<file path="config.mk">
export PLATFORM = ihp-sg13g2
export DESIGN_NAME = crc_serial_engine
export DESIGN_NICKNAME = d
export VERILOG_FILES = /design/src/rtl/crc_serial_engine.sv
export SDC_FILE = /design/constraint.sdc
export NUM_CORES = 1
export LEC_CHECK = 0
export BUFFER_PORTS_ARGS = -buffer_cell sg13g2_buf_2
export CORE_MARGIN = 17
export CORE_UTILIZATION = 55
export CTS_BUF_LIST = sg13g2_buf_16
export DETAILED_ROUTE_END_ITERATION = 8
export PLACE_DENSITY = 0.79
export SYNTH_ARGS = -nofsm -noshare
export SYNTH_HDL_FRONTEND = slang
export SYNTH_SLANG_ARGS = --single-unit
</file>
<file path="constraint.sdc">
create_clock -name clk -period 1.4 [get_ports clk]
set_clock_uncertainty 0.05 [all_clocks]
set_input_delay 0.14 -clock clk [delete_from_list [all_inputs] [get_ports clk]]
set_output_delay 0.14 -clock clk [all_outputs]
set_load 0.05 [all_outputs]
</file>
<file path="src/rtl/crc_serial_engine.sv">
`timescale 1ns/1ps
// crc_serial_engine
//   Serial CRC engine with a framing FSM. A frame of msg_len bits is taken
//   MSB-first, one bit per bit_valid/bit_ready handshake. In generate mode the
//   engine appends CRC_W zero bits itself (AUGMENT), so callers do not pad. In
//   check mode the received CRC follows the message and match reports a zero
//   residue. The result is offered on crc_out/crc_valid and held until crc_ack.
//
// Ports
//   clk         system clock, rising edge
//   rst         asynchronous active-high reset; aborts any frame
//   start       one-cycle pulse, accepted only in IDLE
//   msg_len     frame length in bits (check mode: message + CRC bits)
//   check_mode  0 = generate remainder, 1 = verify
//   bit_in      serial data bit, MSB first
//   bit_valid   bit_in valid this cycle
//   bit_ready   engine accepts a bit this cycle (SHIFT only)
//   crc_out     final remainder, held while crc_valid and after
//   crc_valid   result available
//   crc_ack     consumer accepts the result
//   match       check mode: residue == 0; always 0 in generate mode
//   busy        high in every state except IDLE
module crc_serial_engine #(
    parameter int                 CRC_W = 3,
    parameter logic [CRC_W-1:0]   POLY  = 3'b011,
    parameter logic [CRC_W-1:0]   INIT  = '0,
    parameter int                 LEN_W = 8
) (
    input  logic             clk,
    input  logic             rst,
    input  logic             start,
    input  logic [LEN_W-1:0] msg_len,
    input  logic             check_mode,
    input  logic             bit_in,
    input  logic             bit_valid,
    output logic             bit_ready,
    output logic [CRC_W-1:0] crc_out,
    output logic             crc_valid,
    input  logic             crc_ack,
    output logic             match,
    output logic             busy
);

    localparam int                 AUG_W    = $clog2(CRC_W + 1);
    localparam logic [AUG_W-1:0]   AUG_LAST = AUG_W'(CRC_W - 1);
    localparam logic [LEN_W-1:0]   LEN_ONE  = LEN_W'(1);

    typedef enum logic [1:0] {
        IDLE    = 2'd0,
        SHIFT   = 2'd1,
        AUGMENT = 2'd2,
        DONE    = 2'd3
    } state_t;

    state_t             state;
    state_t             state_next;
    logic [CRC_W-1:0]   r;
    logic [CRC_W-1:0]   r_step;
    logic [LEN_W-1:0]   count;
    logic [AUG_W-1:0]   aug_cnt;
    logic               mode;

    logic               shift_bit;
    logic               shift_en;
    logic               load;
    logic               finish;
    logic [CRC_W-1:0]   finish_r;
    logic               finish_mode;

    // One modulo-2 division step: shift b in, subtract the generator when the
    // bit leaving the top is set.
    function automatic logic [CRC_W-1:0] crc_step(input logic [CRC_W-1:0] cur,
                                                  input logic             b);
        logic [CRC_W-1:0] shifted;
        shifted = {cur[CRC_W-2:0], b};
        return cur[CRC_W-1] ? (shifted ^ POLY) : shifted;
    endfunction

    // AUGMENT shifts zeros, so the data bit only matters in SHIFT.
    assign shift_bit = (state == SHIFT) ? bit_in : 1'b0;
    assign r_step    = crc_step(r, shift_bit);
    assign busy      = (state != IDLE);

    always_ff @(posedge clk or posedge rst) begin
        if (rst) begin
            state <= IDLE;
        end else begin
            state <= state_next;
        end
    end

    always_comb begin
        state_next  = state;
        bit_ready   = 1'b0;
        shift_en    = 1'b0;
        load        = 1'b0;
        finish      = 1'b0;
        finish_r    = r_step;
        finish_mode = mode;
        case (state)
            IDLE: begin
                if (start) begin
                    load = 1'b1;
                    if (msg_len != '0) begin
                        state_next = SHIFT;
                    end else if (check_mode) begin
                        // Empty check frame: residue is the preset itself.
                        state_next  = DONE;
                        finish      = 1'b1;
                        finish_r    = INIT;
                        finish_mode = 1'b1;
                    end else begin
                        state_next = AUGMENT;
                    end
                end
            end
            SHIFT: begin
                bit_ready = 1'b1;
                if (bit_valid) begin
                    shift_en = 1'b1;
                    if (count == LEN_ONE) begin
                        if (mode) begin
                            state_next = DONE;
                            finish     = 1'b1;
                        end else begin
                            state_next = AUGMENT;
                        end
                    end
                end
            end
            AUGMENT: begin
                shift_en = 1'b1;
                if (aug_cnt == AUG_LAST) begin
                    state_next = DONE;
                    finish     = 1'b1;
                end
            end
            DONE: begin
                if (crc_ack) begin
                    state_next = IDLE;
                end
            end
            default: begin
                state_next = IDLE;
            end
        endcase
    end

    always_ff @(posedge clk or posedge rst) begin
        if (rst) begin
            r         <= INIT;
            count     <= '0;
            aug_cnt   <= '0;
            mode      <= 1'b0;
            crc_out   <= '0;
            crc_valid <= 1'b0;
            match     <= 1'b0;
        end else begin
            if (load) begin
                r       <= INIT;
                count   <= msg_len;
                mode    <= check_mode;
                aug_cnt <= '0;
            end else if (shift_en) begin
                r <= r_step;
            end

            if (shift_en && (state == SHIFT) && (count != '0)) begin
                count <= count - 1'b1;
            end

            if (shift_en && (state == AUGMENT)) begin
                aug_cnt <= aug_cnt + 1'b1;
            end

            // The result is captured on the step that completes the frame, so
            // crc_out is valid in the first DONE cycle.
            if (finish) begin
                crc_out   <= finish_r;
                match     <= finish_mode && (finish_r == '0);
                crc_valid <= 1'b1;
            end else if ((state == DONE) && crc_ack) begin
                crc_valid <= 1'b0;
            end
        end
    end

endmodule
</file>
==> results.ini, run 1 <==
[clock_network]
cts_hold_buffers = 0
postCtsSetupBuffers = 0
clock_latency_ns = 0.13
root_buffer = buf_16
cts.clk_slew.worst_paths_ns = 0.02
post_cts_resized = 0
cts_tree = built
clock_path_buffers = 2
cts_buffers = 5
cts_sinks = 21
htreeDepth = 2

[routing]
routedWlPerCell_um = 25.3
drc_errors = 0
drt_pass1_iterations = 4
drt-total-wl_um = 4320
routed_via_density = 6.77
detail-route-antenna-nets = 0
num_vias = 1158
drtIter0Drc = 50

[floorplanning]
die_area_um2 = 9510
coreArea_um2 = 3800
die_y_um = 97.5
pin_count = 22
fp-row-count = 16
initial_core_util = 0.583
tap_cells = 0
die_width_um = 97.5

[timing]
period_share = 0.839
hold_viol_final = 0
drv_slew = 0
max_freq_mhz = 851
drv_fanout = 0
hold_slack_ns = 0.114
finalWorstSetupSlack_ns = 0.225
setup_viol = 0
finalSetupTns_ns = 0
worstMarginPinSlew_ns = 0.264
grt_setup_unrepaired = no
fin_crit_ns = 1.18
slew_headroom = 0.895

[hold_path]
min_from = crc_ack
whs_path_depth = 2
min_path_type = primary input to flip-flop
hold_path_end = state[1]

[yosys]
synth_comb_area_leader = simple AND/OR/NAND/NOR gates
ys_types = 31
synthTopCellsByCount = dfrbpq_1 (21), inv_1 (13), nor2_1 (13)
syn_avg_cell_area_um2 = 16.0
yosys.area_share.simple = 0.239
synth_ff_type = dfrbpq_1
synth_top_area_cell = dfrbpq_1
synth_most_common_cell = dfrbpq_1
synth-seq-cells = 21
synth_xor_area_frac = 0.0196
netlist_top_cells_area = dfrbpq_1 (46%), mux2_1 (8.2%), nor2_1 (4.3%)
yosysWarnings = 1
syn-num-nets = 154
synth-compound-area-share = 0.136
synth_mux_area_frac = 0.0818
synthesis.instances = 139
synth-seq-area-share = 0.464
netlist.area_leader.share = 0.464
synthesis.area_um2 = 2220

[power]
ir_worst_vdd_mv = 7.46
powerDensity_nw_per_um2 = 1100
report.power.total_w = 0.00291
p_leak_nw = 91.3

[setup_path]
r2r-start = state[0]
timing.rr.end = count[4]
path_max_fanout = 7
cp_top_family = simple AND/OR/NAND/NOR gates
crit_type = flip-flop to flip-flop
ff2ff_path_depth = 6
crit_chain = buf_1, nand3b_1, buf_1, nor2_1, nor3_1, nor3_1
cp_slowest_cell = dfrbpq_1
cp_slowest_stage_delay_ns = 0.24
end_kind = flip-flop
startpoint_type = flip-flop
arrival_ns = 1.13
r2r_setup_slack_ns = 0.22
crit_required_ns = 1.35
path_buf_inv = 2

[finish]
drive_gt1_frac = 0.175
area_growth_pct = 19.6
final-seq-area_um2 = 1030
diodes = 0
post-route-util = 0.698
multi_input_area_um2 = 1060
fill_cells = 171
num-nets-final = 185

[global_route]
grt-ovfl-total = 0
grt_pass1_wl_um = 6950
grt_pass1_vias = 1096
grt_max_degree = 9
grt_usage = 0.0682
antenna_found_initial = 0

[status]
outcome = complete, no violations

[flow_run]
maxCapViolations = 0

[place]
dp_slack_ns = 0.266
port_buffers = 21
hpwl_um = 3230
routabilityCongestion = 0.478

==> flip-flops by register name, summed over array words and instances, names as in the netlist <==
signal     count
count          8
aug_cnt        2
crc_valid      1
r              3
crc_out        3
match          1
state          2
mode           1
==> worst register-to-register path: stages (launching register included) <==
cell and delay, ns:
dfrbpq_1 0.24, buf_1 0.13, nand3b_1 0.14, buf_1 0.17
nor2_1 0.14, nor3_1 0.06, nor3_1 0.11
==> metal layers <==
metal | vias to the layer above | GRT usage | wire [um]
Metal4 | 0 | 0 | 191
Metal2 | 544 | 0.191 | 2380
Metal5 | - | 0 | 0
Metal1 | 573 | - | -
Metal3 | 41 | 0.0949 | 1750
==> worst max-delay path by stage <==
stage	start	to	slack [ns]	cells after the start
2_1_floorplan	state[0]	crc_out[0]	0.12	5
3_3_place_gp	count[5]	crc_out[2]	0.27	4
3_5_place_dp	count[5]	match	0.27	4
4_1_cts	count[5]	crc_out[2]	0.26	4
5_1_grt	state[0]	count[4]	0.16	6
6_report	state[0]	count[4]	0.22	6
==> area by class of cell <==
| cell class | count | share of cell area |
|---|---|---|
| clock buffer | 5 | 0.0854 |
| sequential | 21 | 0.388 |
| multi-input combinational | 99 | 0.398 |
| timing repair buffer | 30 | 0.0964 |
| inverter | 13 | 0.0267 |
| clock inverter | 3 | 0.00615 |
==> where the power goes <==
group,internal (W),switching [W]
clock,0.000526,0.000197
combinational,0.000354,0.000496
sequential,0.00116,0.000182
==> cells in the final DEF (no fill, tap or decap), types with 2 or more instances in the layout <==
| master | count |
|---|---|
| dfrbpq_1 | 21 |
| buf_2 | 21 |
| inv_1 | 16 |
| nor2_1 | 13 |
| nand2_1 | 11 |
| mux2_1 | 10 |
| a21oi_1 | 10 |
| buf_1 | 9 |
| a22oi_1 | 8 |
| o21ai_1 | 6 |
| and2_1 | 5 |
| nand3_1 | 5 |
| nor3_1 | 5 |
| buf_16 | 5 |
| nor4_1 | 4 |
| or2_1 | 2 |
| nand3b_1 | 2 |
| nor2b_1 | 2 |
| a21o_1 | 2 |
| a221oi_1 | 2 |
| xnor2_1 | 2 |
==> metrics by stage <==
stage / instances / cell area [um2]
floorplan: 139 / 2220
global placement: 163 / 2410
detailed placement: 163 / 2410
CTS: 171 / 2650
global route: 171 / 2650
finish: 171 / 2650
==> cell families (layout without fill, tap and decap cells) <==
group / after synthesis / count (layout)
compound gates: 29 / 29
xor+xnor: 3 / 3
buf+inv: 19 / 51
flops: 21 / 21
mux: 10 / 10
simple gates: 57 / 57
Note: power is estimated with default switching activity, not from simulation.
==> run 2: changes to the inputs <==
- CORE_UTILIZATION: 55 -> 50
- PLACE_DENSITY: 0.79 -> 0.76
- clock period: 1.4 -> 1 ns (I/O delays scaled with it)
==> results.ini, run 2 (synthesis results as in run 1) <==
[setup_path]
ff2ff_path_depth = 5  ; -1
cp_top_family = simple AND/OR/NAND/NOR gates
arrival_ns = 1.02  ; -0.11 ns
timing.rr.end = state[1]
path_buf_inv = 1  ; -1
end_kind = flip-flop
cp_slowest_cell = and4_2
cp_slowest_stage_delay_ns = 0.24  ; about the same
r2r_setup_slack_ns = -0.07  ; -0.29 ns
crit_chain = nor4_2, and4_2, buf_1, a221oi_1, a21oi_1
path_max_fanout = 3  ; -4
crit_required_ns = 0.95  ; -0.40 ns
crit_type = flip-flop to flip-flop
r2r-start = count[4]
startpoint_type = flip-flop

[timing]
setup_viol = 12  ; +12
max_freq_mhz = 938  ; +10%
grt_setup_unrepaired = yes
finalSetupTns_ns = -0.355  ; -0.355 ns
finalWorstSetupSlack_ns = -0.0666  ; -0.291 ns
drv_slew = 0  ; unchanged
fin_crit_ns = 1.07  ; -0.109 ns
period_share = 1.07  ; +0.227
hold_viol_final = 0  ; unchanged
slew_headroom = 0.900  ; +0.00543
drv_fanout = 0  ; unchanged
worstMarginPinSlew_ns = 0.251  ; -0.0136 ns

[finish]
final_common_cell = buf_2
reg_top3 = count (8), crc_out (3), r (3)
num-nets-final = 211  ; +14%
drive_gt1_frac = 0.294  ; +0.119
fin_cells = 197  ; +15%
fill_cells = 206  ; +20%
regMostFlops = count
diodes = 0  ; unchanged
final_cell_mix = buf_2 (28), buf_1 (25), inv_1 (16), dfrbpq_1 (14), nor2_1 (12)
area_growth_pct = 33.4
largest_register_ffs = 8  ; unchanged

[floorplanning]
coreArea_um2 = 4260  ; +12%
tap_cells = 0  ; unchanged
fp-row-count = 17  ; +1
die_y_um = 101  ; +3.2%
die_width_um = 101  ; +3.2%
pin_count = 22  ; unchanged
die_area_um2 = 10100  ; +6.5%
initial_core_util = 0.521  ; -0.0622

[clock_network]
cts_buffers = 5  ; unchanged
cts_tree = built
cts.clk_slew.worst_paths_ns = 0.02  ; about the same
cts_sinks = 21  ; unchanged
htreeDepth = 2  ; unchanged
clock_latency_ns = 0.13  ; about the same
clock_path_buffers = 2  ; unchanged
cts_hold_buffers = 0  ; unchanged
root_buffer = buf_16

[place]
hpwl_um = 3460  ; +7.3%
routabilityCongestion = 0.474  ; -0.90%
port_buffers = 21  ; unchanged
dp.cells = 179  ; +9.8%

[hold_path]
min_from = msg_len[4]
whs_path_depth = 3  ; +1
min_path_type = primary input to flip-flop
hold_path_end = count[4]

[routing]
detail-route-antenna-nets = 0  ; unchanged
drt-total-wl_um = 4990  ; +16%
drc_errors = 0  ; unchanged
wirelength_metal2_um = 2690  ; +13%
num_vias = 1261  ; +8.9%
routedWlPerCell_um = 25.3  ; +0.26%
routed_via_density = 6.40  ; -5.5%
routed-wl-metal4_um = 448  ; +130%
metal3_length_um = 1850  ; +5.8%
drtIter0Drc = 205  ; +310%
drt_pass1_iterations = 4  ; unchanged

[power]
powerDensity_nw_per_um2 = 1490  ; +36%
ir_worst_vdd_mv = 9.78  ; +31%
p_leak_nw = 103  ; +12%

[flow_run]
maxCapViolations = 0  ; unchanged

[global_route]
grt-ovfl-total = 0  ; unchanged
antenna_found_initial = 0  ; unchanged
grt_usage = 0.0707  ; +0.00251
grt_max_degree = 9  ; unchanged
grt_pass1_vias = 1207  ; +10%
grt_pass1_wl_um = 7480  ; +7.7%

[status]
violations = setup timing
outcome = finished, violations left

==> run 2: routing by layer <==
metal	vias up	share of wire	track usage
Metal1	623	-	-
Metal2	572	0.54	0.196
Metal3	66	0.37	0.0961
Metal4	0	0.090	0.00399
Metal5	-	0	0
==> run 2: worst min-delay path, cell delays in order <==
cell and delay, ns:
buf_2 0.06, a21oi_1 0.04, nor3_1 0.03
==> run 2: where the power goes <==
group,internal (W),switching (W)
combinational,0.000684,0.000890
clock,0.000736,0.000270
sequential,0.00164,0.000187
==> run 2: how the worst max path moves through the flow <==
stage | from | endpoint | slack, ns | cells past startpoint
after floorplan | state[0] | crc_out[0] | -0.07 | 5
after global placement | state[0] | count[4] | 0.009 | 5
after detailed placement | count[7] | count[1] | -0.05 | 5
after CTS | count[4] | crc_out[2] | -0.03 | 4
after global routing | count[4] | state[1] | -0.12 | 5
final | count[4] | state[1] | -0.07 | 5
==> run 2: repair_timing <==
action | in CTS | in global routing
setup endpoints to repair | 14 | 18
pin swaps | 3 | 11
gates resized for setup | 6 | 16
setup buffers | 0 | 10
==> run 2: cell type report <==
type / count / area [um2] / share of cell area
clock inverter: 3 / 16.3 / 0.00552
timing repair buffer: 56 / 488 / 0.165
clock buffer: 5 / 227 / 0.0766
inverter: 13 / 70.8 / 0.0239
multi-input combinational: 99 / 1120 / 0.377
sequential: 21 / 1040 / 0.352
==> run 2: stage by stage <==
stage	utilization	setup slack [ns]	total power, W	area (um2)	hold WS (ns)
global route	0.695	-0.119	0.00463	2960	0.0883
global placement	0.602	0.00860	0.00310	2560	0.224
CTS	0.667	-0.0347	0.00423	2840	0.0793
floorplan	-	-0.0743	0.00277	2240	0.123
finish	0.695	-0.0666	0.00441	2960	0.0841
detailed placement	0.602	-0.0507	0.00316	2560	0.213
==> run 3: changes to the inputs <==
- ABC_AREA: unset -> 1
- CORE_UTILIZATION: 50 -> 51
- PLACE_DENSITY: 0.76 -> 0.77
==> results.ini, run 3 <==
[yosys]
syn-num-nets = 196  ; +27%
yosysWarnings = 1  ; unchanged
netlist_top_cells_area = dfrbpq_1 (44%), nand2_1 (18%), nand3_1 (5.8%)
synth-seq-area-share = 0.439  ; -0.0252
synthTopCellsByCount = nand2_1 (58), inv_1 (23), dfrbpq_1 (21)
synth_ff_type = dfrbpq_1
synthesis.area_um2 = 2350  ; +5.7%
synth-seq-cells = 21  ; unchanged
synth_top_area_cell = dfrbpq_1
synth_most_common_cell = nand2_1
synthesis.instances = 181  ; +30%
syn_avg_cell_area_um2 = 13.0  ; -19%
ys_types = 21  ; -32%
netlist.area_leader.share = 0.439  ; -0.0252

[place]
placed_cell_area_um2 = 2610  ; +1.8%
hpwl_um = 3400  ; -1.9%
port_buffers = 21  ; unchanged
routabilityCongestion = 0.455  ; -4.1%

[timing]
finalWorstSetupSlack_ns = -0.00809  ; +0.0585 ns
slew_headroom = 0.919  ; +0.0187
drv_slew = 0  ; unchanged
worstMarginPinSlew_ns = 0.204  ; -0.0469 ns
hold_viol_final = 0  ; unchanged
max_freq_mhz = 992  ; +5.8%
hold_slack_ns = 0.102  ; +0.0180 ns
fin_crit_ns = 1.01  ; -0.0585 ns
period_share = 1.01  ; -0.0585
setup_viol = 2  ; -10
grt_setup_unrepaired = yes
drv_fanout = 0  ; unchanged

[hold_path]
hold_path_end = count[7]
min_from = msg_len[7]
whs_path_depth = 3  ; unchanged
min_path_type = primary input to flip-flop

[finish]
final_common_cell = nand2_1
post-route-util = 0.694  ; -0.00153
final_cell_mix = nand2_1 (53), inv_1 (24), buf_2 (23), nor2_2 (17), buf_1 (17)
final_area_um2 = 3000  ; +1.2%
area_growth_pct = 27.7
drive_gt1_frac = 0.310  ; +0.0156
largest_register_ffs = 8  ; unchanged
regMostFlops = count
reg_top3 = count (8), crc_out (3), r (3)
diodes = 0  ; unchanged
num-nets-final = 243  ; +15%

[floorplanning]
coreArea_um2 = 4320  ; +1.4%
fp-row-count = 17  ; unchanged
pin_count = 22  ; unchanged
die_width_um = 102  ; +1.2%
die_y_um = 102  ; +1.2%
die_area_um2 = 10400  ; +2.4%
initial_core_util = 0.543  ; +0.0220
tap_cells = 0  ; unchanged

[global_route]
grt_pass1_wl_um = 7420  ; -0.86%
grt_usage = 0.0643  ; -0.00642
grt_pass1_vias = 1259  ; +4.3%
antenna_found_initial = 0  ; unchanged
grt_max_degree = 8  ; -1
grt-ovfl-total = 0  ; unchanged

[setup_path]
arrival_ns = 0.96  ; -0.06 ns
r2r_setup_slack_ns = -0.008  ; +0.06 ns
startpoint_type = flip-flop
ff2ff_path_depth = 7  ; +2
crit_required_ns = 0.95  ; about the same
path_max_fanout = 6  ; +3
crit_type = flip-flop to flip-flop
r2r-start = state[0]
end_kind = flip-flop
timing.rr.end = count[3]

[routing]
num_vias = 1282  ; +1.7%
routed-wl-metal4_um = 202  ; -55%
drt-total-wl_um = 4530  ; -9.2%
detail-route-antenna-nets = 0  ; unchanged
drtIter0Drc = 56  ; -73%
routedWlPerCell_um = 19.8  ; -22%
metal3_length_um = 1720  ; -7.3%
routed_via_density = 5.60  ; -13%
drc_errors = 0  ; unchanged
drt_pass1_iterations = 4  ; unchanged
wirelength_metal2_um = 2610  ; -2.9%

[status]
violations = setup timing
outcome = finished, violations left

[clock_network]
cts_buffers = 5  ; unchanged
cts.clk_slew.worst_paths_ns = 0.02  ; about the same
htreeDepth = 2  ; unchanged
cts_sinks = 21  ; unchanged
clock_latency_ns = 0.13  ; about the same
cts_tree = built
clock_path_buffers = 2  ; unchanged
cts_hold_buffers = 0  ; unchanged
root_buffer = buf_16

[power]
powerDensity_nw_per_um2 = 1540  ; +3.3%
report.power.total_w = 0.00461  ; +4.6%
ir_worst_vdd_mv = 12.2  ; +25%
p_leak_nw = 104  ; +1.4%

[flow_run]
maxCapViolations = 0  ; unchanged

[run 3: repair_timing]
action | in CTS | in global routing
pin swaps | 2 | 16
endpoints found under the setup margin | 10 | 17
setup buffers | 2 | 7
gates resized for setup | 4 | 19
[run 3: area by class of cell]
cell class	count	area, um2
fillers	219	1320
inverters	25	147
clock buffers	5	227
flip-flops and latches	21	1040
repair buffers	41	356
clock inverters	3	16.3
multi-input cells	134	1210
[run 3: worst max-delay path by stage]
stage | from | to | slack, ns
6_report | state[0] | count[3] | -0.008
5_1_grt | state[0] | count[3] | -0.08
4_1_cts | state[0] | count[3] | 0.005
3_5_place_dp | state[1] | crc_out[0] | -0.03
3_3_place_gp | state[1] | crc_out[0] | -0.02
2_1_floorplan | state[0] | count[1] | -0.06
[run 3: cell families after synthesis]
family          after synthesis  synth area share
compound gates               17            0.0696
xor+xnor                      4            0.0247
flops                        21             0.439
buf+inv                      26            0.0650
simple gates                113             0.402
[run 3: per-stage QoR]
| stage | setup TNS (ns) | cells | setup slack, ns |
|---|---|---|---|
| 6_report | -0.0117 | 229 | -0.00809 |
| 5_1_grt | -0.844 | 229 | -0.0820 |
| 4_1_cts | 0 | 222 | 0.00468 |
| 3_5_place_dp | -0.0915 | 212 | -0.0280 |
| 3_3_place_gp | -0.0772 | 212 | -0.0249 |
| 2_1_floorplan | -0.515 | 181 | -0.0639 |
[run 3: layer usage]
| layer | track usage | up-vias | share of wire |
|---|---|---|---|
| Metal5 | 0 | - | 0 |
| Metal4 | 0 | 0 | 0.045 |
| Metal3 | 0.0860 | 37 | 0.38 |
| Metal2 | 0.186 | 568 | 0.58 |
| Metal1 | - | 677 | - |
[run 3: worst max-delay path, cell delays in order, from the launching register on]
cell	delay, ns
dfrbpq_2	0.23
inv_4	0.04
nor2_2	0.09
nand2_2	0.09
nor2_2	0.13
nor2_2	0.12
nand2_2	0.04
nand3_1	0.08
[run 3: power by group]
part | internal [W] | switching (W) | total [W]
logic | 0.000663 | 0.00103 | 0.00169
clock network | 0.000736 | 0.000272 | 0.00101
registers | 0.00170 | 0.000218 | 0.00192
total | 0.00310 | 0.00152 | 0.00461
